This run uses the ASAP7 PDK with modified .lib files. The gates' delay, capacitance and power values were changed, so the results differ from those of the original ASAP7. The other PDK files (.lef, .gds, wire RC) are unchanged.

--- config.mk ---
export PLATFORM = asap7
export DESIGN_NAME = tl_inflight_tracker
export DESIGN_NICKNAME = d
export VERILOG_FILES = /design/src/rtl/tl_inflight_tracker.sv
export SDC_FILE = /design/constraint.sdc
export NUM_CORES = 1
export LEC_CHECK = 0
export ABC_AREA = 1
export BC_NLDM_LIB_FILES = /design/modified/asap7sc7p5t_AO_RVT_FF_nldm_211120.lib /design/modified/asap7sc7p5t_INVBUF_RVT_FF_nldm_220122.lib /design/modified/asap7sc7p5t_OA_RVT_FF_nldm_211120.lib /design/modified/asap7sc7p5t_SIMPLE_RVT_FF_nldm_211120.lib /design/modified/asap7sc7p5t_SEQ_RVT_FF_nldm_220123.lib
export BUFFER_PORTS_ARGS = -buffer_cell BUFx2_ASAP7_75t_R
export CORE_ASPECT_RATIO = 1.2
export CORE_MARGIN = 1
export CORE_UTILIZATION = 60
export CORNER = BC
export CTS_CLUSTER_DIAMETER = 30
export CTS_CLUSTER_SIZE = 10
export DETAILED_ROUTE_END_ITERATION = 6
export PLACE_DENSITY = 0.81
export REMOVE_ABC_BUFFERS = 1
export SLEW_MARGIN = 20
export SYNTH_ARGS = -nofsm -noshare
export SYNTH_HDL_FRONTEND = slang
export SYNTH_SLANG_ARGS = --single-unit
--- constraint.sdc ---
# times in ps, capacitances in fF
create_clock -name clock -period 545 [get_ports clock]
set_clock_uncertainty 5 [all_clocks]
set_input_delay 81.75 -clock clock [delete_from_list [all_inputs] [get_ports clock]]
set_output_delay 81.75 -clock clock [all_outputs]
set_load 2 [all_outputs]
--- src/rtl/tl_inflight_tracker.sv ---
// Per-source TileLink-UL/UH in-flight tracker with registered protocol-error pulses.
// Optional watchdog enabled by defining TL_INFLIGHT_WATCHDOG_EN.
module tl_inflight_tracker #(
  parameter int SOURCE_BITS = 2,
  parameter int SIZE_BITS   = 3,
  parameter int BEAT_LOG2   = 2,
  parameter int TIMEOUT     = 4096
) (
  input  logic                     clock,
  input  logic                     reset,
  input  logic                     a_valid,
  input  logic                     a_ready,
  input  logic [2:0]               a_opcode,
  input  logic [SOURCE_BITS-1:0]   a_source,
  input  logic [SIZE_BITS-1:0]     a_size,
  input  logic                     d_valid,
  input  logic                     d_ready,
  input  logic [2:0]               d_opcode,
  input  logic [SOURCE_BITS-1:0]   d_source,
  input  logic [SIZE_BITS-1:0]     d_size,
  output logic [(1<<SOURCE_BITS)-1:0] inflight_mask,
  output logic [SOURCE_BITS:0]     inflight_cnt,
  output logic                     err_a_dup,
  output logic                     err_d_unexp,
  output logic                     err_d_opcode,
  output logic                     err_d_size,
  output logic                     err_burst,
  output logic                     err_timeout
);
  localparam int N  = 1 << SOURCE_BITS;
  localparam int CW = 1 << SIZE_BITS;

  typedef struct packed {
    logic                 vld;
    logic [2:0]           opc;
    logic [SIZE_BITS-1:0] size;
  } ent_t;

  function automatic logic [CW-1:0] beats_m1(input logic multi, input logic [SIZE_BITS-1:0] size);
    logic [CW-1:0] r;
    r = '0;
    if (multi && int'(size) > BEAT_LOG2) r = (CW'(1) << (int'(size) - BEAT_LOG2)) - CW'(1);
    return r;
  endfunction

  function automatic logic [2:0] exp_d(input logic [2:0] a_opc);
    logic [2:0] r;
    case (a_opc)
      3'd0, 3'd1:       r = 3'd0;
      3'd2, 3'd3, 3'd4: r = 3'd1;
      3'd5:             r = 3'd2;
      default:          r = 3'd7; // undefined A opcodes never match a legal response
    endcase
    return r;
  endfunction

  ent_t                   tbl [N];
  logic [CW-1:0]          a_cnt, d_cnt;
  logic [2:0]             a_lopc, d_lopc;
  logic [SOURCE_BITS-1:0] a_lsrc, d_lsrc;
  logic [SIZE_BITS-1:0]   a_lsize, d_lsize;

  logic a_fire, d_fire, a_first, d_first, d_last, same_src;
  logic [CW-1:0] a_bm1, d_bm1;
  logic d_hit_tbl, d_hit_a, unexp, opc_bad, size_bad, dup, zero_lat, a_brst, d_brst;
  logic [2:0] ref_opc;
  logic [SIZE_BITS-1:0] ref_size;
  logic [N-1:0] set_v, clr_v, nxt_vld;
  logic [SOURCE_BITS:0] nxt_cnt;

  assign a_fire   = a_valid && a_ready;
  assign d_fire   = d_valid && d_ready;
  assign a_first  = a_fire && (a_cnt == '0);
  assign d_first  = d_fire && (d_cnt == '0);
  assign a_bm1    = beats_m1(a_opcode == 3'd0 || a_opcode == 3'd1, a_size);
  assign d_bm1    = beats_m1(d_opcode == 3'd1, d_size);
  assign d_last   = d_fire && (d_first ? (d_bm1 == '0) : (d_cnt == CW'(1)));
  assign same_src = (a_source == d_source);

  // A stored entry takes precedence; a same-cycle A first beat covers zero-latency responses.
  assign d_hit_tbl = tbl[d_source].vld;
  assign d_hit_a   = a_first && same_src;
  assign ref_opc   = d_hit_tbl ? tbl[d_source].opc  : a_opcode;
  assign ref_size  = d_hit_tbl ? tbl[d_source].size : a_size;
  assign unexp     = d_first && !d_hit_tbl && !d_hit_a;
  assign opc_bad   = d_first && !unexp && (d_opcode != exp_d(ref_opc));
  assign size_bad  = d_first && !unexp && (d_size != ref_size);
  assign zero_lat  = a_first && d_last && same_src && !tbl[a_source].vld;
  // A request reusing a source retired by this cycle's D last beat is legal.
  assign dup       = a_first && tbl[a_source].vld && !(d_last && same_src);

  assign a_brst = a_fire && !a_first &&
                  (a_opcode != a_lopc || a_source != a_lsrc || a_size != a_lsize);
  assign d_brst = d_fire && !d_first &&
                  (d_opcode != d_lopc || d_source != d_lsrc || d_size != d_lsize);

  always_comb begin
    set_v   = '0;
    clr_v   = '0;
    nxt_vld = '0;
    nxt_cnt = '0;
    for (int i = 0; i < N; i++) begin
      set_v[i]   = a_first && (a_source == SOURCE_BITS'(i)) && !zero_lat;
      clr_v[i]   = d_last && (d_source == SOURCE_BITS'(i));
      nxt_vld[i] = set_v[i] || (tbl[i].vld && !clr_v[i]);
      nxt_cnt    = nxt_cnt + (SOURCE_BITS+1)'(nxt_vld[i]);
    end
  end

  always_ff @(posedge clock) begin
    if (reset) begin
      a_cnt <= '0; d_cnt <= '0;
      a_lopc <= '0; a_lsrc <= '0; a_lsize <= '0;
      d_lopc <= '0; d_lsrc <= '0; d_lsize <= '0;
      for (int i = 0; i < N; i++) tbl[i] <= '0;
      inflight_mask <= '0;
      inflight_cnt  <= '0;
      err_a_dup <= 1'b0; err_d_unexp <= 1'b0; err_d_opcode <= 1'b0;
      err_d_size <= 1'b0; err_burst <= 1'b0;
    end else begin
      if (a_first) begin
        a_cnt <= a_bm1; a_lopc <= a_opcode; a_lsrc <= a_source; a_lsize <= a_size;
      end else if (a_fire) a_cnt <= a_cnt - CW'(1);
      if (d_first) begin
        d_cnt <= d_bm1; d_lopc <= d_opcode; d_lsrc <= d_source; d_lsize <= d_size;
      end else if (d_fire) d_cnt <= d_cnt - CW'(1);
      for (int i = 0; i < N; i++) begin
        if (set_v[i])      tbl[i] <= '{vld: 1'b1, opc: a_opcode, size: a_size};
        else if (clr_v[i]) tbl[i].vld <= 1'b0;
      end
      inflight_mask <= nxt_vld;
      inflight_cnt  <= nxt_cnt;
      err_a_dup    <= dup;
      err_d_unexp  <= unexp;
      err_d_opcode <= opc_bad;
      err_d_size   <= size_bad;
      err_burst    <= a_brst || d_brst;
    end
  end

`ifdef TL_INFLIGHT_WATCHDOG_EN
  logic [15:0] wd_cnt;
  always_ff @(posedge clock) begin
    if (reset) begin
      wd_cnt      <= '0;
      err_timeout <= 1'b0;
    end else begin
      if (d_fire || inflight_mask == '0) wd_cnt <= '0;
      else if (wd_cnt != 16'(TIMEOUT))   wd_cnt <= wd_cnt + 16'd1;
      if (wd_cnt == 16'(TIMEOUT)) err_timeout <= 1'b1;
    end
  end
`else
  assign err_timeout = 1'b0;
`endif
endmodule

--- asap7_excerpts/config.mk ---
# From asap7/config.mk (excerpt)
# A value set with ?= is a default, which the design's own settings replace.
export DONT_USE_CELLS          = *x1p*_ASAP7* *xp*_ASAP7*
export DONT_USE_CELLS          += SDF* ICG*
export PLACE_DENSITY ?= 0.60
export MIN_ROUTING_LAYER       ?= M2
export MIN_CLK_ROUTING_LAYER   ?= M4
export MAX_ROUTING_LAYER       ?= M7
--- asap7_excerpts/tech.lef ---
# From asap7/lef/asap7_tech_1x_201209.lef (excerpt)
LAYER M2
  TYPE ROUTING ;
  DIRECTION HORIZONTAL ;
  WIDTH 0.018 ;
  PITCH 0.045 0.036 ;
END M2
LAYER M3
  TYPE ROUTING ;
  DIRECTION VERTICAL ;
  PITCH 0.036 ;
  WIDTH 0.018 ;
END M3
LAYER M4
  TYPE ROUTING ;
  DIRECTION HORIZONTAL ;
  PITCH 0.048 ;
  WIDTH 0.024 ;
END M4
LAYER M5
  TYPE ROUTING ;
  DIRECTION VERTICAL ;
  PITCH 0.048 ;
  WIDTH 0.024 ;
END M5
LAYER M6
  TYPE ROUTING ;
  DIRECTION HORIZONTAL ;
  PITCH 0.064 ;
  WIDTH 0.032 ;
END M6
LAYER M7
  TYPE ROUTING ;
  DIRECTION VERTICAL ;
  PITCH 0.064 ;
  WIDTH 0.032 ;
  TYPE ROUTING ;
  DIRECTION VERTICAL ;
END M7
# From asap7/lef/asap7sc7p5t_28_R_1x_220121a.lef (excerpt)
SITE asap7sc7p5t
  CLASS CORE ;
  SIZE 0.054 BY 0.270 ;
END asap7sc7p5t
--- asap7_excerpts/setRC.tcl ---
# From asap7/setRC.tcl (excerpt)
# Resistance in kohm and capacitance in fF, per um of wire. Final timing uses extracted values instead.
set_layer_rc -layer M2 -resistance 4.62311E-02 -capacitance 1.84542E-01
set_layer_rc -layer M3 -resistance 3.63251E-02 -capacitance 1.53955E-01
set_layer_rc -layer M4 -resistance 2.03083E-02 -capacitance 1.89434E-01
set_layer_rc -layer M5 -resistance 1.93005E-02 -capacitance 1.71593E-01
set_layer_rc -layer M6 -resistance 1.18619E-02 -capacitance 1.76146E-01
set_layer_rc -layer M7 -resistance 1.25311E-02 -capacitance 1.47030E-01
set_wire_rc -signal -resistance 3.23151E-02 -capacitance 1.73323E-01
set_wire_rc -clock -resistance 5.13971E-02 -capacitance 1.44549E-01
--- asap7_excerpts/modified/cells.lib ---
/* modified .lib: these are not the original PDK's values */
/* Excerpt of the modified library that the flow read. Cells: for some kinds of gate, the type with
   the most instances after synthesis (run 1). It also covers part of the worst setup path after
   layout (run 1). Some of that path's arcs have their delay table, with only the index points near
   the path's slews and loads. Of an arc's conditions, only those that set its delay on the path are
   kept. Further tables are examples, with their first few index points only. Units and nominal
   conditions, the same in each file, are given once. Everything else is left out. */
/* /design/modified/asap7sc7p5t_AO_RVT_FF_nldm_211120.lib (modified) */
library (asap7sc7p5t_AO_RVT_FF_nldm_211120) {
  delay_model : table_lookup;
  capacitive_load_unit (1,ff);
  leakage_power_unit : "1pW";
  time_unit : "1ps";
  voltage_unit : "1V";
  nom_voltage : 0.77;
  lu_table_template (delay_template_7x7_x1) {
    variable_1 : input_net_transition;
    variable_2 : total_output_net_capacitance;
  }
  cell (AOI21x1_ASAP7_75t_R) {
    area : 0.11664;
    leakage_power () {
      value : 53.3231;
    }
    pin (Y) {
      direction : output;
      function : "(!A1 * !B) + (!A2 * !B)";
      timing () {
        related_pin : "B";
        timing_sense : negative_unate;
        timing_type : combinational;
        when : "(A1 * !A2)";
        cell_rise (delay_template_7x7_x1) {
          index_1 ("5, 10, 20, 40, 80");
          index_2 ("1.44, 2.88, 5.76, 11.52");
          values ( \
            "6.5345, 9.12801, 14.1928, 24.2849", \
            "7.56419, 10.1422, 15.2319, 25.3202", \
            "9.55974, 12.3384, 17.451, 27.4787", \
            "12.2964, 15.9364, 21.8515, 31.972", \
            "15.8889, 20.6402, 28.4668, 40.7382" \
          );
        }
      }
    }
    pin (A1) {
      direction : input;
      capacitance : 1.30178;
      rise_capacitance : 1.28444;
      fall_capacitance : 1.30178;
    }
    pin (A2) {
      direction : input;
      capacitance : 1.14426;
      rise_capacitance : 1.14328;
      fall_capacitance : 1.14426;
    }
    pin (B) {
      direction : input;
      capacitance : 1.3037;
      rise_capacitance : 1.3037;
      fall_capacitance : 1.30109;
    }
  }
}
/* /design/modified/asap7sc7p5t_INVBUF_RVT_FF_nldm_220122.lib (modified) */
library (asap7sc7p5t_INVBUF_RVT_FF_nldm_211120) {
  lu_table_template (delay_template_7x7_x1) {
    variable_1 : input_net_transition;
    variable_2 : total_output_net_capacitance;
  }
  cell (BUFx2_ASAP7_75t_R) {
    area : 0.0729;
    leakage_power () {
      value : 61.7548;
    }
    pin (Y) {
      direction : output;
      function : "A";
      timing () {
        related_pin : "A";
        timing_sense : positive_unate;
        timing_type : combinational;
        cell_rise (delay_template_7x7_x1) {
          index_1 ("5, 10");
          index_2 ("1.44, 2.88");
          values ( \
            "13.4747, 15.9031", \
            "15.0938, 17.516" \
          );
        }
      }
    }
    pin (A) {
      direction : input;
      capacitance : 0.519338;
      rise_capacitance : 0.519338;
      fall_capacitance : 0.519035;
    }
  }
  cell (INVx1_ASAP7_75t_R) {
    area : 0.04374;
    leakage_power () {
      value : 24.136;
    }
    pin (Y) {
      direction : output;
      function : "!A";
      timing () {
        related_pin : "A";
        timing_sense : negative_unate;
        timing_type : combinational;
        cell_fall (delay_template_7x7_x1) {
          index_1 ("20, 40, 80");
          index_2 ("1.44, 2.88");
          values ( \
            "7.21374, 10.1948", \
            "9.24186, 13.273", \
            "11.7327, 17.0549" \
          );
        }
      }
    }
    pin (A) {
      direction : input;
      capacitance : 0.540136;
      rise_capacitance : 0.540106;
      fall_capacitance : 0.540136;
    }
  }
}
/* /design/modified/asap7sc7p5t_OA_RVT_FF_nldm_211120.lib (modified) */
library (asap7sc7p5t_OA_RVT_FF_nldm_211120) {
  lu_table_template (delay_template_7x7_x1) {
    variable_1 : input_net_transition;
    variable_2 : total_output_net_capacitance;
  }
  cell (OAI22x1_ASAP7_75t_R) {
    area : 0.1458;
    leakage_power () {
      value : 121.279;
    }
    pin (Y) {
      direction : output;
      function : "(!A1 * !A2) + (!B1 * !B2)";
      timing () {
        related_pin : "A1";
        timing_sense : negative_unate;
        timing_type : combinational;
        cell_rise (delay_template_7x7_x1) {
          index_1 ("5, 10");
          index_2 ("0.72, 1.44");
          values ( \
            "6.22834, 7.89258", \
            "7.14812, 8.80748" \
          );
        }
      }
    }
    pin (A1) {
      direction : input;
      capacitance : 1.14973;
      rise_capacitance : 1.13404;
      fall_capacitance : 1.14973;
    }
    pin (A2) {
      direction : input;
      capacitance : 1.28178;
      rise_capacitance : 1.28178;
      fall_capacitance : 1.28086;
    }
    pin (B1) {
      direction : input;
      capacitance : 1.06021;
      rise_capacitance : 1.05889;
      fall_capacitance : 1.06021;
    }
    pin (B2) {
      direction : input;
      capacitance : 1.19929;
      rise_capacitance : 1.19929;
      fall_capacitance : 1.1835;
    }
  }
}
/* /design/modified/asap7sc7p5t_SIMPLE_RVT_FF_nldm_211120.lib (modified) */
library (asap7sc7p5t_SIMPLE_RVT_FF_nldm_250407) {
  lu_table_template (delay_template_7x7) {
    variable_1 : input_net_transition;
    variable_2 : total_output_net_capacitance;
  }
  power_lut_template (power_template_7x7) {
    variable_1 : input_transition_time;
    variable_2 : total_output_net_capacitance;
  }
  cell (AND3x1_ASAP7_75t_R) {
    area : 0.08748;
    cell_leakage_power : 49.6514;
    leakage_power () {
      value : 49.6514;
    }
    pin (Y) {
      direction : output;
      function : "(A * B * C)";
      timing () {
        related_pin : "A";
        timing_sense : positive_unate;
        timing_type : combinational;
        cell_rise (delay_template_7x7) {
          index_1 ("20, 40");
          index_2 ("0.72, 1.44");
          values ( \
            "11.7095, 13.2465", \
            "13.7233, 15.2757" \
          );
        }
      }
      internal_power () {
        related_pin : "C";
        rise_power (power_template_7x7) {
          index_1 ("5, 10");
          index_2 ("0.72, 1.44");
          values ( \
            "0.26073, 0.26781", \
            "0.253042, 0.260046" \
          );
        }
      }
    }
    pin (A) {
      direction : input;
      capacitance : 0.581457;
      rise_capacitance : 0.580656;
      fall_capacitance : 0.581457;
    }
    pin (B) {
      direction : input;
      capacitance : 0.545078;
      rise_capacitance : 0.545078;
      fall_capacitance : 0.535136;
    }
    pin (C) {
      direction : input;
      capacitance : 0.574421;
      rise_capacitance : 0.574421;
      fall_capacitance : 0.563795;
    }
  }
  cell (FAx1_ASAP7_75t_R) {
    area : 0.20412;
    cell_leakage_power : 143.976;
    leakage_power () {
      value : 143.976;
    }
    pin (CON) {
      direction : output;
      function : "(!A * !B) + (!A * !CI) + (!B * !CI)";
    }
    pin (SN) {
      direction : output;
      function : "(A * B * !CI) + (A * !B * CI) + (!A * B * CI) + (!A * !B * !CI)";
      timing () {
        related_pin : "A";
        timing_sense : positive_unate;
        timing_type : combinational;
        when : "(B * !CI)";
        cell_fall (delay_template_7x7) {
          index_1 ("5, 10");
          index_2 ("1.44, 2.88, 5.76");
          values ( \
            "32.3616, 48.4979, 80.5901", \
            "33.5872, 49.7475, 81.8469" \
          );
        }
      }
    }
    pin (A) {
      direction : input;
      capacitance : 1.85938;
      rise_capacitance : 1.85938;
      fall_capacitance : 1.85767;
    }
    pin (B) {
      direction : input;
      capacitance : 2.0402;
      rise_capacitance : 2.03723;
      fall_capacitance : 2.0402;
    }
    pin (CI) {
      direction : input;
      capacitance : 1.50267;
      rise_capacitance : 1.50063;
      fall_capacitance : 1.50267;
    }
  }
  cell (NAND2x1_ASAP7_75t_R) {
    area : 0.08748;
    cell_leakage_power : 85.4367;
    leakage_power () {
      value : 85.4367;
    }
    pin (Y) {
      direction : output;
      function : "(!A) + (!B)";
    }
    pin (A) {
      direction : input;
      capacitance : 0.873974;
      rise_capacitance : 0.873974;
      fall_capacitance : 0.846701;
    }
    pin (B) {
      direction : input;
      capacitance : 0.875246;
      rise_capacitance : 0.873941;
      fall_capacitance : 0.875246;
    }
  }
  cell (NAND2x2_ASAP7_75t_R) {
    area : 0.1458;
    pin (Y) {
      direction : output;
      function : "(!A) + (!B)";
      timing () {
        related_pin : "B";
        timing_sense : negative_unate;
        timing_type : combinational;
        cell_fall (delay_template_7x7) {
          index_1 ("20, 40");
          index_2 ("2.88, 5.76");
          values ( \
            "9.50133, 13.1451", \
            "11.6847, 16.5253" \
          );
        }
      }
    }
    pin (A) {
      direction : input;
      capacitance : 1.70026;
      rise_capacitance : 1.70026;
      fall_capacitance : 1.64931;
    }
    pin (B) {
      direction : input;
      capacitance : 1.79963;
      rise_capacitance : 1.79654;
      fall_capacitance : 1.79963;
    }
  }
  cell (NOR2x1_ASAP7_75t_R) {
    area : 0.08748;
    cell_leakage_power : 49.5427;
    leakage_power () {
      value : 49.5427;
    }
    pin (Y) {
      direction : output;
      function : "(!A * !B)";
      timing () {
        related_pin : "A";
        timing_sense : negative_unate;
        timing_type : combinational;
        cell_rise (delay_template_7x7) {
          index_1 ("5, 10");
          index_2 ("0.72, 1.44, 2.88");
          values ( \
            "5.97205, 7.63477, 10.8868", \
            "7.04476, 8.76055, 12.0289" \
          );
        }
      }
    }
    pin (A) {
      direction : input;
      capacitance : 0.947813;
      rise_capacitance : 0.915893;
      fall_capacitance : 0.947813;
    }
    pin (B) {
      direction : input;
      capacitance : 0.960645;
      rise_capacitance : 0.960645;
      fall_capacitance : 0.95894;
    }
  }
  cell (TIELOx1_ASAP7_75t_R) {
    area : 0.04374;
    cell_leakage_power : 0.930182;
    leakage_power () {
      value : 0.930182;
    }
    pin (L) {
      direction : output;
      function : "0";
    }
  }
  cell (XOR2x2_ASAP7_75t_R) {
    area : 0.16038;
    cell_leakage_power : 94.632;
    leakage_power () {
      value : 94.632;
    }
    pin (Y) {
      direction : output;
      function : "(A * !B) + (!A * B)";
      timing () {
        related_pin : "A";
        timing_sense : non_unate;
        timing_type : combinational;
        cell_rise (delay_template_7x7) {
          index_1 ("5, 10");
          index_2 ("1.44, 2.88");
          values ( \
            "13.6131, 15.1367", \
            "14.4778, 16.0038" \
          );
        }
      }
      internal_power () {
        related_pin : "B";
        rise_power (power_template_7x7) {
          index_1 ("5, 10");
          index_2 ("1.44, 2.88, 5.76");
          values ( \
            "1.22081, 1.23356, 1.2546", \
            "1.20925, 1.22458, 1.24122" \
          );
        }
      }
    }
    pin (A) {
      direction : input;
      capacitance : 1.09541;
      rise_capacitance : 1.01059;
      fall_capacitance : 1.09541;
    }
    pin (B) {
      direction : input;
      capacitance : 1.18991;
      rise_capacitance : 1.18991;
      fall_capacitance : 1.18272;
    }
  }
}
/* /design/modified/asap7sc7p5t_SEQ_RVT_FF_nldm_220123.lib (modified) */
library (asap7sc7p5t_SEQ_RVT_FF_nldm_220123) {
  lu_table_template (delay_template_7x7) {
    variable_1 : input_net_transition;
    variable_2 : total_output_net_capacitance;
  }
  power_lut_template (passive_power_template_7x1) {
    variable_1 : input_transition_time;
  }
  cell (DFFHQNx1_ASAP7_75t_R) {
    area : 0.2916;
    leakage_power () {
      value : 122.065;
    }
    pin (QN) {
      direction : output;
      function : "IQN";
      timing () {
        related_pin : "CLK";
        timing_sense : non_unate;
        timing_type : rising_edge;
        cell_rise (delay_template_7x7) {
          index_1 ("5, 10, 20");
          index_2 ("0.72, 1.44");
          values ( \
            "21.6031, 23.7352", \
            "22.6098, 24.7164", \
            "24.2507, 26.384" \
          );
        }
      }
    }
    pin (CLK) {
      direction : input;
      capacitance : 0.448929;
      rise_capacitance : 0.445006;
      fall_capacitance : 0.448929;
      internal_power () {
        when : "(!D * !QN)";
        fall_power (passive_power_template_7x1) {
          index_1 ("5, 10");
          values ( \
            "0.364969, 0.362023" \
          );
        }
      }
    }
    pin (D) {
      direction : input;
      capacitance : 0.534361;
      rise_capacitance : 0.534361;
      fall_capacitance : 0.53256;
    }
    ff (IQN,IQNN) {
      clocked_on : "CLK";
      next_state : "!D";
    }
  }
}
(results with the modified .lib)
# --- Word level (Yosys, flattened, before mapping) ---
# Memories as Yosys holds them, arrays and structs flattened.
# Cells that the tools add are included.
word_totals:
  register_bits: 44
  mem_bits_rw: 28
  input_bits: 22
  output_inout_bits: 13
  wordCells: 180
  n_memories: 1
memory_table:
  columns: ["memory", "words", "word_bits", "read_ports", "rd_ports_with_merged_regs", "wr", "line", "text"]
  rows:
  - ["tbl", 4, 7, 6, 0, 4, "57", "ent_t tbl [N];"]
classes:
  addsub: 9
  order_cmp: 2
  n_eq_ne: 23
  shift: 2
  n_mux: 48
  bitwise_logic: 8
  n_reduce_logical: 72
op_table:
  columns: ["op", "count"]
  rows:
  - ["<< shifter 1 x 32 -> 8 bit (first input constant)", 2]
  - ["2-to-1 mux 8 bit", 6]
  - ["logical AND 1 bit", 39]
  - ["2-to-1 mux 1 bit", 35]
  - ["2-to-1 mux 7 bit", 4]
  - ["zero test 8 bit", 3]
  - ["inequality test 3 bit", 6]
  - ["subtractor 8 x 1 -> 8 bit (second input constant)", 2]
  - ["subtractor 8 x 2 -> 8 bit (second input constant)", 2]
  - ["zero test 1 bit", 12]
  - ["logical OR 1 bit", 10]
  - ["== test 3 x 1 -> 1 bit (second input constant)", 3]
  - ["one-hot mux 3 bit (3 select lines)", 1]
  - ["== test 2 bit (second input constant)", 4]
  - ["== test 8 x 1 -> 1 bit (second input constant)", 1]
  - ["OR 1 bit", 8]
  - ["subtractor 3 x 2 -> 4 bit (second input constant)", 2]
  - ["== test 3 x 2 -> 1 bit (second input constant)", 2]
  - ["== test 3 bit (second input constant)", 2]
  - ["greater-than comparator 3 x 2 -> 1 bit (second input constant)", 2]
  - ["zero test 3 bit", 2]
  - ["2-to-1 mux 3 bit", 2]
  - ["== test 2 x 1 -> 1 bit (second input constant)", 2]
  - ["zero test 2 bit", 2]
  - ["8 further kinds", 10]

# --- Depth between registers and ports, before layout ---
# Gate-level depths: netlist (run 1).
depth:
  ltp_word: 17
  mapped_depth: 14
  ltp_nobuf: 14

# --- Least setup slack after synthesis (run 1) ---
# Ideal clock, no wire load.
synth_timing:
  kind: "input-to-reg"
  from: "input a_source[1]"
  to: "register inflight_cnt[2]"
  setup_ps: 9.5
  arrival_ps: 248.2
  required_time_ps: 530.5
  slack_ps: 282.3
  stages: 12
  path_buffers: 1
  cell_sequence: "BUFx3 -> INVx2 -> AND3x1 -> NOR2x1 -> AND2x2 -> AND3x1 -> NAND2x2 -> AND2x2 -> AO21x2 -> FAx1 -> AOI21x1 -> AND3x1"
synth_between:
  elab_chain_len: 9
  word_cells_on_any_way: 25
  cone_classes: "add/sub (3); eq/ne (4); reduce/logical (17); memory (1)"
synth_rtl:
  columns: ["item", "line", "text"]
  rows:
  - ["from (decl)", "14", "input logic [SOURCE_BITS-1:0] a_source,"]
  - ["memory (4 x 7 bit) / == test 2 bit (equally long branches)", null, null]
  - ["zero test 1 bit / logical AND 1 bit (equally long branches)", "88", "assign zero_lat = a_first && d_last && same_src && !tbl[a_source].vld;"]
  - ["logical AND 1 bit", "88", null]
  - ["zero test 1 bit", "103", "set_v[i] = a_first && (a_source == SOURCE_BITS'(i)) && !zero_lat;"]
  - ["logical AND 1 bit (*)", "103", null]
  - ["logical OR 1 bit (*)", "105", "nxt_vld[i] = set_v[i] || (tbl[i].vld && !clr_v[i]);"]
  - ["via nxt_vld[0]", "68", "logic [N-1:0] set_v, clr_v, nxt_vld;"]
  - ["adder 1 x 1 -> 2 bit (*)", "106", "nxt_cnt = nxt_cnt + (SOURCE_BITS+1)'(nxt_vld[i]);"]
  - ["adder 2 x 1 -> 3 bit (*)", "106", null]
  - ["adder 3 x 1 -> 3 bit (*)", "106", null]
  - ["to (signal assigned)", "132", "inflight_cnt <= nxt_cnt;"]
  - ["to (decl)", "22", "output logic [SOURCE_BITS:0] inflight_cnt,"]
# Mark *: on every way through the listed nets, which the timed path passes. The rest lies on a longest branch.
# A chain may end at the register's enable or synchronous reset.

# --- Worst setup path in the final report (run 1) ---
layout_timing:
  from: "input d_valid"
  to: "register inflight_cnt[2]"
layout_between:
  elab_chain_len: 13
  word_cells_on_any_way: 31
  cone_classes: "add/sub (3); mux (1); reduce/logical (27)"
layout_rtl:
  columns: ["item", "line", "text"]
  rows:
  - ["from (decl)", "16", "input logic d_valid,"]
  - ["logical AND 1 bit (*)", "72", "assign d_fire = d_valid && d_ready;"]
  - ["logical AND 1 bit", "74", "assign d_first = d_fire && (d_cnt == '0);"]
  - ["2-to-1 mux 1 bit", "77", "assign d_last = d_fire && (d_first ? (d_bm1 == '0) : (d_cnt == CW'(1)));"]
  - ["logical AND 1 bit (*)", "77", null]
  - ["logical AND 1 bit (3 in series)", "88", null]
  - ["zero test 1 bit", "103", null]
  - ["logical AND 1 bit", "103", null]
  - ["logical OR 1 bit (*)", "105", null]
  - ["via nxt_vld[0]", "68", null]
  - ["adder 1 x 1 -> 2 bit (*)", "106", null]
  - ["adder 2 x 1 -> 3 bit (*)", "106", null]
  - ["adder 3 x 1 -> 3 bit (*)", "106", null]
# Marked as above.

# --- Cells and area after synthesis (run 1), for the excerpt's cell types ---
synth_cell_usage:
  columns: ["cell_type", "count", "area_um2"]
  rows:
  - ["INVx1", 76, 3.324]
  - ["DFFHQNx1", 72, 20.995]
  - ["AND3x1", 45, 3.937]
  - ["AOI21x1", 25, 2.916]
  - ["XOR2x2", 21, 3.368]
  - ["NOR2x1", 18, 1.575]
  - ["OAI22x1", 13, 1.895]
  - ["NAND2x1", 11, 0.962]
  - ["BUFx2", 9, 0.656]
  - ["NAND2x2", 6, 0.875]
  - ["FAx1", 1, 0.204]
  - ["TIELOx1", 1, 0.044]
  - ["other types (24)", 154, 17.481]
  - ["all cells", 452, 58.233]

# --- Worst setup path after layout (run 1), arc by arc ---
# With extracted wires. A load is pins plus wire; the timer also models wire resistance, so a delay can differ from the table's value at that load.
layout_path_start:
  kind: "input-to-reg"
  input_arrival_ps: 81.8
layout_arcs:
  columns: ["cell_type", "pins", "edges", "input_wire_delay_ps", "input_transition_ps", "output_load_fF", "cell_delay_ps", "t_out_ps"]
  rows:
  - ["BUFx2", "A -> Y", "rise -> rise", 0.0, 0.1, 0.55, 10.4, 92.2]
  - ["AND2x2", "A -> Y", "rise -> rise", 0.0, 5.2, 11.68, 16.4, 108.6]
  - ["INVx1", "A -> Y", "rise -> fall", 2.3, 25.1, 2.16, 9.3, 120.2]
  - ["AOI21x1", "B -> Y", "fall -> rise", 0.2, 12.0, 2.17, 9.2, 129.6]
  - ["AND2x2", "A -> Y", "rise -> rise", 0.2, 12.9, 2.42, 10.5, 140.3]
  - ["INVx2", "A -> Y", "rise -> fall", 0.2, 6.8, 1.85, 3.8, 144.2]
  - ["NAND2x2", "B -> Y", "fall -> rise", 0.1, 4.7, 7.19, 13.0, 157.4]
  - ["NAND2x2", "B -> Y", "rise -> fall", 0.7, 25.7, 3.04, 10.2, 168.2]
  - ["AND2x2", "A -> Y", "fall -> fall", 0.5, 13.7, 2.78, 11.6, 180.3]
  - ["AO21x2", "B -> Y", "fall -> fall", 0.1, 6.3, 3.10, 14.6, 195.0]
  - ["FAx1", "A -> SN", "fall -> fall", 0.2, 8.6, 3.20, 52.5, 247.7]
  - ["AOI21x1", "B -> Y", "fall -> rise", 0.2, 59.9, 3.23, 19.0, 266.8]
  - ["AND3x1", "A -> Y", "rise -> rise", 0.3, 24.2, 0.60, 11.9, 279.0]
layout_path_end:
  arrival_ps: 279.1
  required_time_ps: 579.6
  slack_ps: 300.5

(results with the modified .lib)
==> results of run 1 <==
==> cell type report <==
| type | instances | area, µm² | share of cell area, % |
|---|---|---|---|
| repair buffers | 33 | 2.41 | 3.79 |
| clock buffers | 16 | 2.38 | 3.74 |
| multi-input cells | 278 | 31.6 | 49.8 |
| tie cells | 1 | 0.0437 | 0.0689 |
| flip-flops and latches | 72 | 21.0 | 33.1 |
| well taps | 78 | 2.27 | 3.58 |
| inverters | 83 | 3.78 | 5.95 |
==> report_power, final <==
| group | total (mW) | internal, mW | switching [mW] | leakage, nW |
|---|---|---|---|---|
| logic | 0.0952 | 0.0416 | 0.0536 | 21.1 |
| registers | 0.114 | 0.107 | 0.00694 | 9.58 |
| clock network | 0.161 | 0.0940 | 0.0666 | 1.46 |
| total | 0.370 | 0.243 | 0.127 | 32.1 |
==> sequential cells by signal, indices dropped and copies added (netlist names) <==
signal	flops
err_d_opcode	1
d_lopc	3
err_d_size	1
a_lsize	3
inflight_cnt	3
err_d_unexp	1
inflight_mask	4
err_burst	1
a_lsrc	2
d_lsize	3
a_cnt	8
tbl	28
d_cnt	8
a_lopc	3
d_lsrc	2
err_a_dup	1
==> cells in the mapped netlist, types with 4 or more instances <==
library cell,instances,area (µm²)
AOI22x1,7,1.02
OAI22x1,13,1.90
NOR2x1,18,1.57
BUFx2,9,0.656
OAI21x1,4,0.467
AOI21x1,25,2.92
AND2x2,40,3.50
BUFx6f,6,0.875
XOR2x2,21,3.37
AND4x1,4,0.408
OA21x2,12,1.22
XNOR2x2,5,0.802
NAND2x1,11,0.962
AOI221x1,4,0.816
AND2x4,7,1.02
DFFHQNx1,72,21.0
AO22x1,23,3.02
AND3x1,45,3.94
INVx2,6,0.350
INVx1,76,3.32
AO21x1,16,1.40
NAND2x2,6,0.875
==> routing by layer <==
| layer | wire length [µm] | share of wire [%] | global-route usage [%] | vias to the layer above |
|---|---|---|---|---|
| M1 | - | - | - | 1542 |
| M2 | 361 | 37 | 18.7 | 2058 |
| M3 | 529 | 54 | 20.0 | 145 |
| M4 | 60 | 6.1 | 1.79 | 30 |
| M5 | 28 | 2.9 | 3.09 | 0 |
| M6 | 0 | 0 | 0 | 0 |
| M7 | 0 | 0 | 0 | - |
==> per-stage QoR <==
step	total power [mW]	hold WS, ps
after global routing	0.382	19.1
after CTS	0.370	18.7
final	0.370	18.8
after detailed placement	0.213	18.1
after floorplan	0.195	17.4
after global placement	0.212	18.1
==> cells in the final DEF (no fill, tap or decap), drive strengths merged, types with 7 or more instances in the layout <==
master	synthesis	final
OA21	12	12
BUF	18	49
AOI22	7	7
AO21	18	18
XOR2	21	21
INV	83	83
AOI21	25	25
AND3	45	45
DFFHQN	72	72
OAI22	13	13
AND2	47	47
NOR2	19	19
NAND2	17	17
AO22	23	23
==> worst paths after layout <==
kind / end / slack (ps)
setup / recovery: inflight_cnt[2] / 300
hold reg to reg: tbl[0][2] / 19
hold / removal: tbl[0][2] / 19
setup reg to reg: inflight_cnt[2] / 325
==> kinds of logic after synthesis <==
kind of cell	after synthesis	synth area share [%]
other	1	0.0751
adders and majority gates	1	0.351
AOI/OAI and AO/OA	113	23.9
xor gates and xnor gates	26	7.16
DFF	72	36.1
and+or+nand+nor	138	22.8
buffers and inverters	101	9.61
==> results by group, run 1 <==
Run status
  – Status: completed

Run
  – Max-cap viol count: 0

Layout
  – # diodes: 0
  – Final Non-Filler Cells: 561
  – Layout Nets: 501
  – Final core occ: 67.2%
  – Layout cell share with drive strength beyond 1: 31.7%
  – Area grow syn2layout: 8.99%
  – Number of fill cells: 492
  – Final Cell Area: 63.5 µm²

Clock tree
  – CTS tree: built
  – Maximum root-to-sink buffer count: 2
  – Root Buffer: BUFx2
  – Reg clk slew, reported paths: 25 ps
  – Clock latency on the worst-skew pair: 48 ps
  – # hold bufs at CTS: 0
  – Num CTS Buffers: 9
  – Setup Fix Bufs, Post-CTS: 0
  – Post_cts resized: 0
  – H-tree Lvls: 3
  – Sink Count: 72

Floorplanning
  – Num ports: 35
  – Die height: 12.8 µm
  – Core area: 94.4 µm²
  – Die width: 11.0 µm
  – Initial core utilization: 61.7%
  – Row Count: 39
  – Die ar.: 141 µm²

Worst setup path
  – CP required: 580 ps
  – Worst path cell trace: BUFx2, AND2x2, INVx1, AOI21x1, AND2x2, INVx2, NAND2x2, NAND2x2, AND2x2, AO21x2, FAx1, AOI21x1, AND3x1
  – Maximum fanout along the worst path: 14
  – CP delay by family, top: simple AND/OR/NAND/NOR gates
  – CP peak stage delay: 52 ps
  – Crit. End Element: flip-flop
  – Sum of buffers and inverters on the critical path: 3
  – Critical Path Start: d_valid
  – Crit path top cell by count: AND2x2
  – Cell depth of the worst setup path: 13
  – Worst r2r path cells: 12
  – Startpoint types: primary input
  – Slowest CP cell: FAx1
  – Setup CP Type: primary input to flip-flop
  – CP Data Arrival Time: 279 ps
  – RR Startpoint: d_cnt[4]

Synth
  – Synthesized cell area: 58.2 µm²
  – YS warnings: 1
  – Netlist cell types: 36
  – Post-synthesis average cell area: 0.129 µm²
  – Ys async rst share: 0%
  – Predominant post-synthesis flop cell: DFFHQNx1
  – Yosys reg bits: 72
  – Seq/Total Area, Yosys: 36.1%
  – Synth Instances: 452

Worst hold path
  – Hold Startpoint: tbl[0][2]
  – Hold depth: 1
  – Hold WC Path Type: flip-flop to flip-flop

Timing
  – PnR worst setup slack: 300 ps
  – Final worst-path cycle share: 44.9%
  – Headroom to the max-slew limit: 69.4%
  – Final worst path period need: 245 ps
  – Pins Over Slew Limit: 0
  – Finish-stage setup viols: 0
  – Slew @ Worst Pin: 97.8 ps
  – Final Hold Vio Count: 0
  – Post-route setup TNS: 0 ps
  – F_max: 4090 MHz
  – RSZ-0062 raised after global routing: no

Drt
  – Post-DRT Antenna Nets: 0
  – Routed WL per cell: 1.75 µm
  – DR DRC count: 0
  – TritonRoute pass-1 iters: 4
  – Initial DRC count: 73
  – Vias: 3775
  – Total wire length: 979 µm
  – Vias per std cell: 6.73

Global route
  – Pin count of the biggest net entering global routing: 27
  – First-pass GRT wire length: 1.66 mm
  – GRT Util Overall: 9.00%
  – Via count of the first global-routing pass: 3694
  – Total grt overflow: 0

Place
  – Pre-CTS setup slack: 254 ps
  – Placed cells: 545
  – I/O Buffers: 33
  – HPWL after DPL: 757 µm
  – RD Place Congestion: 0.533
  – Dpl cell area: 61.1 µm²

Pwr
  – Leak Pwr: 32.1 nW
  – Max rail drop VDD: 2.21 mV
  – PD cells: 5830 nW/µm²
Power figures use the tool's default switching activity.
==> run 2, diff against run 1 <==
--- a/config.mk
+++ b/config.mk
@@ -5,17 +5,17 @@
 export SDC_FILE = /design/constraint.sdc
 export NUM_CORES = 1
 export LEC_CHECK = 0
-export ABC_AREA = 1
+export ABC_AREA = 0
 export BC_NLDM_LIB_FILES = /design/modified/asap7sc7p5t_AO_RVT_FF_nldm_211120.lib /design/modified/asap7sc7p5t_INVBUF_RVT_FF_nldm_220122.lib /design/modified/asap7sc7p5t_OA_RVT_FF_nldm_211120.lib /design/modified/asap7sc7p5t_SIMPLE_RVT_FF_nldm_211120.lib /design/modified/asap7sc7p5t_SEQ_RVT_FF_nldm_220123.lib
 export BUFFER_PORTS_ARGS = -buffer_cell BUFx2_ASAP7_75t_R
 export CORE_ASPECT_RATIO = 1.2
 export CORE_MARGIN = 1
-export CORE_UTILIZATION = 60
+export CORE_UTILIZATION = 55
 export CORNER = BC
 export CTS_CLUSTER_DIAMETER = 30
 export CTS_CLUSTER_SIZE = 10
 export DETAILED_ROUTE_END_ITERATION = 6
-export PLACE_DENSITY = 0.81
+export PLACE_DENSITY = 0.79
 export REMOVE_ABC_BUFFERS = 1
 export SLEW_MARGIN = 20
 export SYNTH_ARGS = -nofsm -noshare
==> constraint.sdc (replaced) <==
# times in ps, capacitances in fF
create_clock -name clock -period 208 [get_ports clock]
set_clock_uncertainty 5 [all_clocks]
set_input_delay 31.2 -clock clock [delete_from_list [all_inputs] [get_ports clock]]
set_output_delay 31.2 -clock clock [all_outputs]
set_load 2 [all_outputs]
(results with the modified .lib)
==> run 2 against run 1 <==
Final cell count up 8.0%. Total power rose to 2.5 times the previous value. Global-route usage rose by 0.13 points. Die area rose by 8.9%. Highest routed layer unchanged. Non-clock buffer count grew 53. Flip-flop and latch count is the same. Synthesized area grew 1.6%. Register-to-register slack worse by 330 ps. The run now ends with negative setup slack unresolved. Cell area is 6.4% higher. Sequential power rose to 2.7 times the previous value. Via count is 14% higher. Clock-buffer cell count fell by 2.
==> results by group, run 2 <==
Run status
  – Status: complete, but fails checks (was completed)
  – Failing checks: negative setup slack

Worst setup path
  – Maximum fanout along the worst path: 4 (was 14)
  – Setup CP Type: flip-flop to flip-flop (was primary input to flip-flop)
  – CP Data Arrival Time: 253 ps (was 279 ps)
  – Crit. End Element: flip-flop (unchanged)
  – CP required: 249 ps (was 580 ps)
  – Startpoint types: flip-flop (was primary input)

Global route
  – Via count of the first global-routing pass: 4116 (was 3694)
  – Total grt overflow: 0 (unchanged)
  – First-pass GRT wire length: 1.83 mm (was 1.66 mm)
  – Pin count of the biggest net entering global routing: 58 (was 27)
  – GRT Util Overall: 9.14% (was 9.00%)

Timing
  – Final Hold Vio Count: 0 (unchanged)
  – Final worst path period need: 212 ps
  – Slew @ Worst Pin: 110 ps (was 97.8 ps)
  – Headroom to the max-slew limit: 65.7% (was 69.4%)
  – Pins Over Slew Limit: 0 (unchanged)
  – Post-route setup TNS: -3.83 ps (was 0 ps)
  – RSZ-0062 raised after global routing: yes (was no)
  – Finish-stage setup viols: 2 (was 0)
  – Final worst-path cycle share: 102%
  – PnR worst setup slack: -3.80 ps (was 300 ps)
  – Final hold slack: 5.00 ps (was 18.8 ps)
  – F_max: 4720 MHz

Floorplanning
  – Die width: 11.5 µm (was 11.0 µm)
  – Row Count: 41 (was 39)
  – Die height: 13.4 µm (was 12.8 µm)
  – Die ar.: 153 µm² (was 141 µm²)
  – Num ports: 35 (unchanged)
  – Core area: 104 µm² (was 94.4 µm²)
  – Initial core utilization: 56.9% (was 61.7%)

Clock tree
  – # hold bufs at CTS: 0 (unchanged)
  – Clock latency on the worst-skew pair: 48 ps (about the same)
  – Maximum root-to-sink buffer count: 2 (unchanged)
  – H-tree Lvls: 3 (unchanged)
  – Root Buffer: BUFx4 (was BUFx2)
  – Num CTS Buffers: 9 (unchanged)
  – CTS tree: built (unchanged)
  – Sink Count: 72 (unchanged)
  – Reg clk slew, reported paths: 15 ps (was 25 ps)

Layout
  – # diodes: 0 (unchanged)
  – Layout cell share with drive strength beyond 1: 44.1% (was 31.7%)
  – Most frequent cells in the layout: 72 x DFFHQNx1, 52 x BUFx3, 48 x OA211x2 (was 76 x INVx1, 72 x DFFHQNx1, 45 x AND3x1)
  – Largest Register: tbl (unchanged)
  – Most common cell after layout, fill and taps aside: DFFHQNx1 (was INVx1)
  – Largest register FFs: 28 (unchanged)
  – Regs by FF count: tbl (28), a_cnt (8), d_cnt (8) (unchanged)
  – Layout Nets: 544 (was 501)
  – Area grow syn2layout: 14.2% (was 8.99%)

Drt
  – Vias per std cell: 7.09 (was 6.73)
  – DR DRC count: 0 (unchanged)
  – TritonRoute pass-1 iters: 4 (unchanged)
  – Initial DRC count: 94 (was 73)
  – Vias: 4294 (was 3775)
  – Total wire length: 1.14 mm (was 979 µm)
  – Routed WL per cell: 1.88 µm (was 1.75 µm)
  – Post-DRT Antenna Nets: 0 (unchanged)

Pwr
  – PD cells: 13700 nW/µm² (was 5830 nW/µm²)
  – Total power: 0.927 mW (was 0.370 mW)
  – Max rail drop VDD: 5.73 mV (was 2.21 mV)
  – Leak Pwr: 37.5 nW (was 32.1 nW)

Synth
  – Seq/Total Area, Yosys: 35.5% (was 36.1%)
  – Commonest cells in the synthesized netlist: 72 x DFFHQNx1, 51 x NAND2x1, 48 x OA211x2 (was 76 x INVx1, 72 x DFFHQNx1, 45 x AND3x1)
  – Synth top area cells: DFFHQNx1 36%, OA211x2 9.5%, NAND2x1 7.5% (was DFFHQNx1 36%, AND3x1 6.8%, AND2x2 6.0%)
  – Synth Instances: 456 (was 452)
  – Netlist cell types: 37 (was 36)
  – Most frequent cell after synthesis: DFFHQNx1 (was INVx1)
  – Yosys top cell by area: DFFHQNx1 (unchanged)
  – Post-synthesis average cell area: 0.130 µm² (was 0.129 µm²)
  – YS warnings: 1 (unchanged)
  – Ys async rst share: 0% (unchanged)
  – Synth top area share: 35.5% (was 36.1%)
  – Predominant post-synthesis flop cell: DFFHQNx1 (unchanged)
  – Yosys reg bits: 72 (unchanged)
  – Synthesized cell area: 59.1 µm² (was 58.2 µm²)

Place
  – Pre-CTS setup slack: -23.7 ps (was 254 ps)
  – HPWL after DPL: 820 µm (was 757 µm)
  – I/O Buffers: 33 (unchanged)
  – RD Place Congestion: 0.555 (was 0.533)

Worst hold path
  – Hold WC Path Type: primary input to flip-flop (was flip-flop to flip-flop)

Run
  – Max-cap viol count: 0 (unchanged)
[run 2: cell count changes in the layout (fill, tap and decap cells not counted), moves of 12 or more]
cell	change
OA21x2	+12
AND2x2	-27
INVx1	-32
AO22x1	-22
OAI22x1	-13
OA211x2	+45
BUFx3	+52
AO21x1	+18
AND3x1	-16
AOI21x1	-14
NAND2x1	+36
[run 2: power breakdown]
part           total (mW)  switching (mW)  internal (mW)
Combinational       0.309           0.153          0.156
Sequential          0.309          0.0223          0.287
Clock               0.309           0.157          0.152
[run 2: worst max-delay path: stages (launching register included)]
cell	delay, ps
DFFHQNx1	29
AND5x2	16
NAND2x2	6
OR3x2	26
OA211x2	25
NAND2x2	12
NAND2x2	7
FAx1	39
BUFx3	21
AO21x1	11
AO21x1	10
[run 2: path summary, 6_finish.rpt]
check / start / to / slack, ps / cells past startpoint
worst min register to register: d_cnt[7] / d_cnt[7] / 17 / 1
worst max-delay path: d_cnt[1] / inflight_cnt[1] / -4 / 10
worst min-delay path: a_opcode[0] / tbl[3][3] / 5 / 3
worst max register to register: d_cnt[1] / inflight_cnt[1] / -4 / 10
[run 2: through the flow]
stage	area, µm²	std cells	utilization [%]
final	67.5	606	64.9
after global routing	67.5	606	64.9
after CTS	67.1	604	64.5
after detailed placement	65.2	588	62.7
after global placement	65.2	588	62.7
after floorplan	56.0	424	-
[run 2: what timing repair did]
| item | CTS | global route |
|---|---|---|
| resized for setup | 3 | 3 |
| endpoints found under the setup margin | 2 | 2 |
| cloned | 0 | 0 |
| pin swaps | 6 | 6 |
| setup buffers | 2 | 2 |
[run 2: area by class of cell]
cell class	count	area [µm²]
fillers	518	36.5
multi-input cells	305	33.4
flip-flops and latches	72	21.0
repair buffers	86	7.10
well taps	82	2.39
inverters	46	2.04
clock buffers	14	1.55
tie cells	1	0.0437
[run 2: cells by family (layout without fill, tap and decap cells)]
kind of cell,after synthesis,in the layout,share of synthesized area [%]
AOI/OAI and AO/OA,139,139,26.9
xor gates and xnor gates,26,26,7.05
adders and majority gates,1,1,0.345
buffers and inverters,78,146,8.68
DFF,72,72,35.5
other,1,1,0.0740
and+or+nand+nor,139,139,21.4
[run 2: layer usage]
metal	global-route usage (%)	wire length, µm	vias to the layer above	part of all wire, %
M2	18.3	393	2316	35
M4	2.61	89	42	7.8
M5	3.26	37	0	3.3
M3	20.2	618	227	54
M6	0	0	0	0
M1	-	-	1709	-
M7	0	0	-	0
==> run 3, diff against run 2 <==
--- a/config.mk
+++ b/config.mk
@@ -8,14 +8,16 @@
 export ABC_AREA = 0
 export BC_NLDM_LIB_FILES = /design/modified/asap7sc7p5t_AO_RVT_FF_nldm_211120.lib /design/modified/asap7sc7p5t_INVBUF_RVT_FF_nldm_220122.lib /design/modified/asap7sc7p5t_OA_RVT_FF_nldm_211120.lib /design/modified/asap7sc7p5t_SIMPLE_RVT_FF_nldm_211120.lib /design/modified/asap7sc7p5t_SEQ_RVT_FF_nldm_220123.lib
 export BUFFER_PORTS_ARGS = -buffer_cell BUFx2_ASAP7_75t_R
+export CELL_PAD_IN_SITES_DETAIL_PLACEMENT = 0
+export CELL_PAD_IN_SITES_GLOBAL_PLACEMENT = 1
 export CORE_ASPECT_RATIO = 1.2
 export CORE_MARGIN = 1
-export CORE_UTILIZATION = 55
+export CORE_UTILIZATION = 44
 export CORNER = BC
 export CTS_CLUSTER_DIAMETER = 30
 export CTS_CLUSTER_SIZE = 10
 export DETAILED_ROUTE_END_ITERATION = 6
-export PLACE_DENSITY = 0.79
+export PLACE_DENSITY_LB_ADDON = 0.1
 export REMOVE_ABC_BUFFERS = 1
 export SLEW_MARGIN = 20
 export SYNTH_ARGS = -nofsm -noshare
(results with the modified .lib)
==> run 3 against run 2 <==
The flow now finishes without violations. Sequential power is essentially flat. Total power increased by 0.29%. Clock-buffer cell count fell by 3. Setup slack gained 4.3 ps. Critical path depth stayed put. Via count shrank 1.4%. Utilization fell by 13 points. Clock power grew 2%. Final cell count increased by 1.3%. Global-route usage decreased by 0.98 points. Critical path type unchanged.
==> results by group, run 3 (synthesized netlist as in run 2, its figures left out) <==
Timing
  – F_max: 4820 MHz (was 4720 MHz)
  – RSZ-0062 raised after global routing: yes (unchanged)
  – Slew @ Worst Pin: 88.2 ps (was 110 ps)
  – Final worst path period need: 207 ps (was 212 ps)
  – Final Hold Vio Count: 0 (unchanged)
  – Finish-stage setup viols: 0 (was 2)
  – Final worst-path cycle share: 99.7% (was 102%)
  – Post-route setup TNS: 0 ps (was -3.83 ps)
  – Pins Over Slew Limit: 0 (unchanged)
  – Headroom to the max-slew limit: 72.5% (was 65.7%)
  – Final hold slack: 4.55 ps (was 5.00 ps)

Clock tree
  – CTS tree: built (unchanged)
  – H-tree Lvls: 3 (unchanged)
  – Root Buffer: BUFx4 (unchanged)
  – Sink Count: 72 (unchanged)
  – Clock latency on the worst-skew pair: 49 ps (was 48 ps)
  – # hold bufs at CTS: 0 (unchanged)
  – Num CTS Buffers: 9 (unchanged)
  – Reg clk slew, reported paths: 17 ps (was 15 ps)
  – Maximum root-to-sink buffer count: 2 (unchanged)

Drt
  – Total wire length: 1.22 mm (was 1.14 mm)
  – M2 wire length: 506 µm (was 393 µm)
  – Routed WL per cell: 1.98 µm (was 1.88 µm)
  – DR WL M4: 61 µm (was 89 µm)
  – Post-DRT Antenna Nets: 0 (unchanged)
  – TritonRoute pass-1 iters: 4 (unchanged)
  – DR DRC count: 0 (unchanged)
  – Vias: 4234 (was 4294)
  – Top Metal Used: M5 (unchanged)
  – M3 WL post-DR: 615 µm (was 618 µm)
  – Initial DRC count: 114 (was 94)
  – Vias per std cell: 6.90 (was 7.09)

Floorplanning
  – Core area: 131 µm² (was 104 µm²)
  – Die ar.: 185 µm² (was 153 µm²)
  – Initial core utilization: 45.2% (was 56.9%)
  – Num ports: 35 (unchanged)
  – Die width: 12.6 µm (was 11.5 µm)
  – Die height: 14.7 µm (was 13.4 µm)
  – Row Count: 46 (was 41)

Worst setup path
  – CP peak stage delay: 38 ps (was 39 ps)
  – Sum of buffers and inverters on the critical path: 1 (unchanged)
  – Worst r2r dst: inflight_cnt[1] (unchanged)
  – Startpoint types: flip-flop (unchanged)
  – CP delay by family, top: simple AND/OR/NAND/NOR gates (unchanged)
  – CP Data Arrival Time: 249 ps (was 253 ps)
  – RR Startpoint: d_cnt[2] (was d_cnt[1])
  – Setup CP Type: flip-flop to flip-flop (unchanged)
  – CP required: 250 ps (was 249 ps)
  – Crit. End Element: flip-flop (unchanged)
  – Slowest CP cell: FAx1 (unchanged)
  – Crit path top cell by count: NAND2x2 (unchanged)
  – Worst r2r path cells: 10 (unchanged)
  – Maximum fanout along the worst path: 4 (unchanged)
  – Worst path cell trace: AND5x1, NAND2x2, OR3x2, OA211x2, NAND2x2, NAND2x2, FAx1, BUFx3, AO21x1, AO21x1 (was AND5x2, NAND2x2, OR3x2, OA211x2, NAND2x2, NAND2x2, FAx1, BUFx3, AO21x1, AO21x1)
  – R2R Setup Slk: 0.5 ps (was -4 ps)

Place
  – RD Place Congestion: 0.541 (was 0.555)
  – I/O Buffers: 33 (unchanged)
  – Placed cells: 597 (was 588)
  – HPWL after DPL: 870 µm (was 820 µm)

Layout
  – Final core occ: 51.5% (was 64.9%)
  – Number of fill cells: 711 (was 518)
  – Layout cell share with drive strength beyond 1: 43.3% (was 44.1%)
  – Largest Register: tbl (unchanged)
  – Most common cell after layout, fill and taps aside: DFFHQNx1 (unchanged)
  – Area grow syn2layout: 13.9% (was 14.2%)
  – # diodes: 0 (unchanged)
  – Most frequent cells in the layout: 72 x DFFHQNx1, 49 x BUFx3, 48 x NAND2x1, 48 x OA211x2, 44 x INVx1 (was 72 x DFFHQNx1, 52 x BUFx3, 48 x OA211x2)
  – Regs by FF count: tbl (28), a_cnt (8), d_cnt (8) (unchanged)
  – Largest register FFs: 28 (unchanged)
  – Layout Nets: 541 (was 544)
  – Final Non-Filler Cells: 614 (was 606)

Run
  – Max-cap viol count: 0 (unchanged)

Worst hold path
  – Hold Startpoint: a_opcode[0] (unchanged)
  – Hold WC Path Type: primary input to flip-flop (unchanged)
  – Hold worst-path end: tbl[3][3] (unchanged)
  – Hold depth: 3 (unchanged)

Global route
  – Via count of the first global-routing pass: 3978 (was 4116)
  – Pin count of the biggest net entering global routing: 58 (unchanged)
  – Total grt overflow: 0 (unchanged)
  – First-pass GRT wire length: 1.91 mm (was 1.83 mm)
  – GRT Util Overall: 8.15% (was 9.14%)

Pwr
  – PD cells: 13800 nW/µm² (was 13700 nW/µm²)
  – Total power: 0.930 mW (was 0.927 mW)
  – Max rail drop VDD: 5.19 mV (was 5.73 mV)
  – Leak Pwr: 37.2 nW (was 37.5 nW)

Run status
  – Status: completed (was complete, but fails checks)
[run 3: worst reg2reg max path, stage delays in order (launching register included)]
cell and delay (ps):
DFFHQNx1 29, AND5x1 20, NAND2x2 7, OR3x2 24, OA211x2 25, NAND2x2 11, NAND2x2 8, FAx1 39
BUFx3 20, AO21x1 11, AO21x1 10
[run 3: power by group]
part	switching, mW	internal (mW)
clock network	0.176	0.140
registers	0.0216	0.287
logic	0.152	0.154
total	0.349	0.580
[run 3: how the worst max path moves through the flow]
stage                  start         endpoint  cells after the start
detailed placement   d_ready  inflight_cnt[0]                     11
CTS                 d_cnt[2]  inflight_cnt[1]                     10
global route        d_cnt[2]  inflight_cnt[1]                     10
global placement     d_ready  inflight_cnt[0]                     11
floorplan           d_cnt[6]  inflight_cnt[0]                     10
finish              d_cnt[2]  inflight_cnt[1]                     10
[run 3: metrics by stage]
step	setup WS (ps)	instance area (µm²)
after floorplan	-41.0	56.0
after global routing	-4.66	67.4
after CTS	0.0158	67.3
after detailed placement	-23.4	65.4
final	0.545	67.4
after global placement	-21.8	65.4
[run 3: metal layers]
| layer | GRT usage (%) | vias to the layer above |
|---|---|---|
| M7 | 0 | - |
| M6 | 0 | 0 |
| M5 | 2.79 | 0 |
| M4 | 1.68 | 27 |
| M3 | 17.5 | 156 |
| M2 | 17.5 | 2347 |
| M1 | - | 1704 |
[run 3: final cells by class]
type / count / area (µm²) / area share (%)
Clock inverter: 4 / 0.321 / 0.476
Timing Repair Buffer: 83 / 6.84 / 10.1
Tap cell: 92 / 2.68 / 3.98
Sequential cell: 72 / 21.0 / 31.2
Clock buffer: 11 / 1.31 / 1.95
Inverter: 46 / 2.04 / 3.03
Tie cell: 1 / 0.0437 / 0.0649
Multi-Input combinational cell: 305 / 33.1 / 49.2
[run 3: timing repair]
action / in CTS / in global routing
setup buffers: 1 / 1
gates resized for setup: 3 / 0
endpoints found under the hold margin: 0 / 0
pin swaps: 4 / 2
endpoints found under the setup margin: 2 / 2
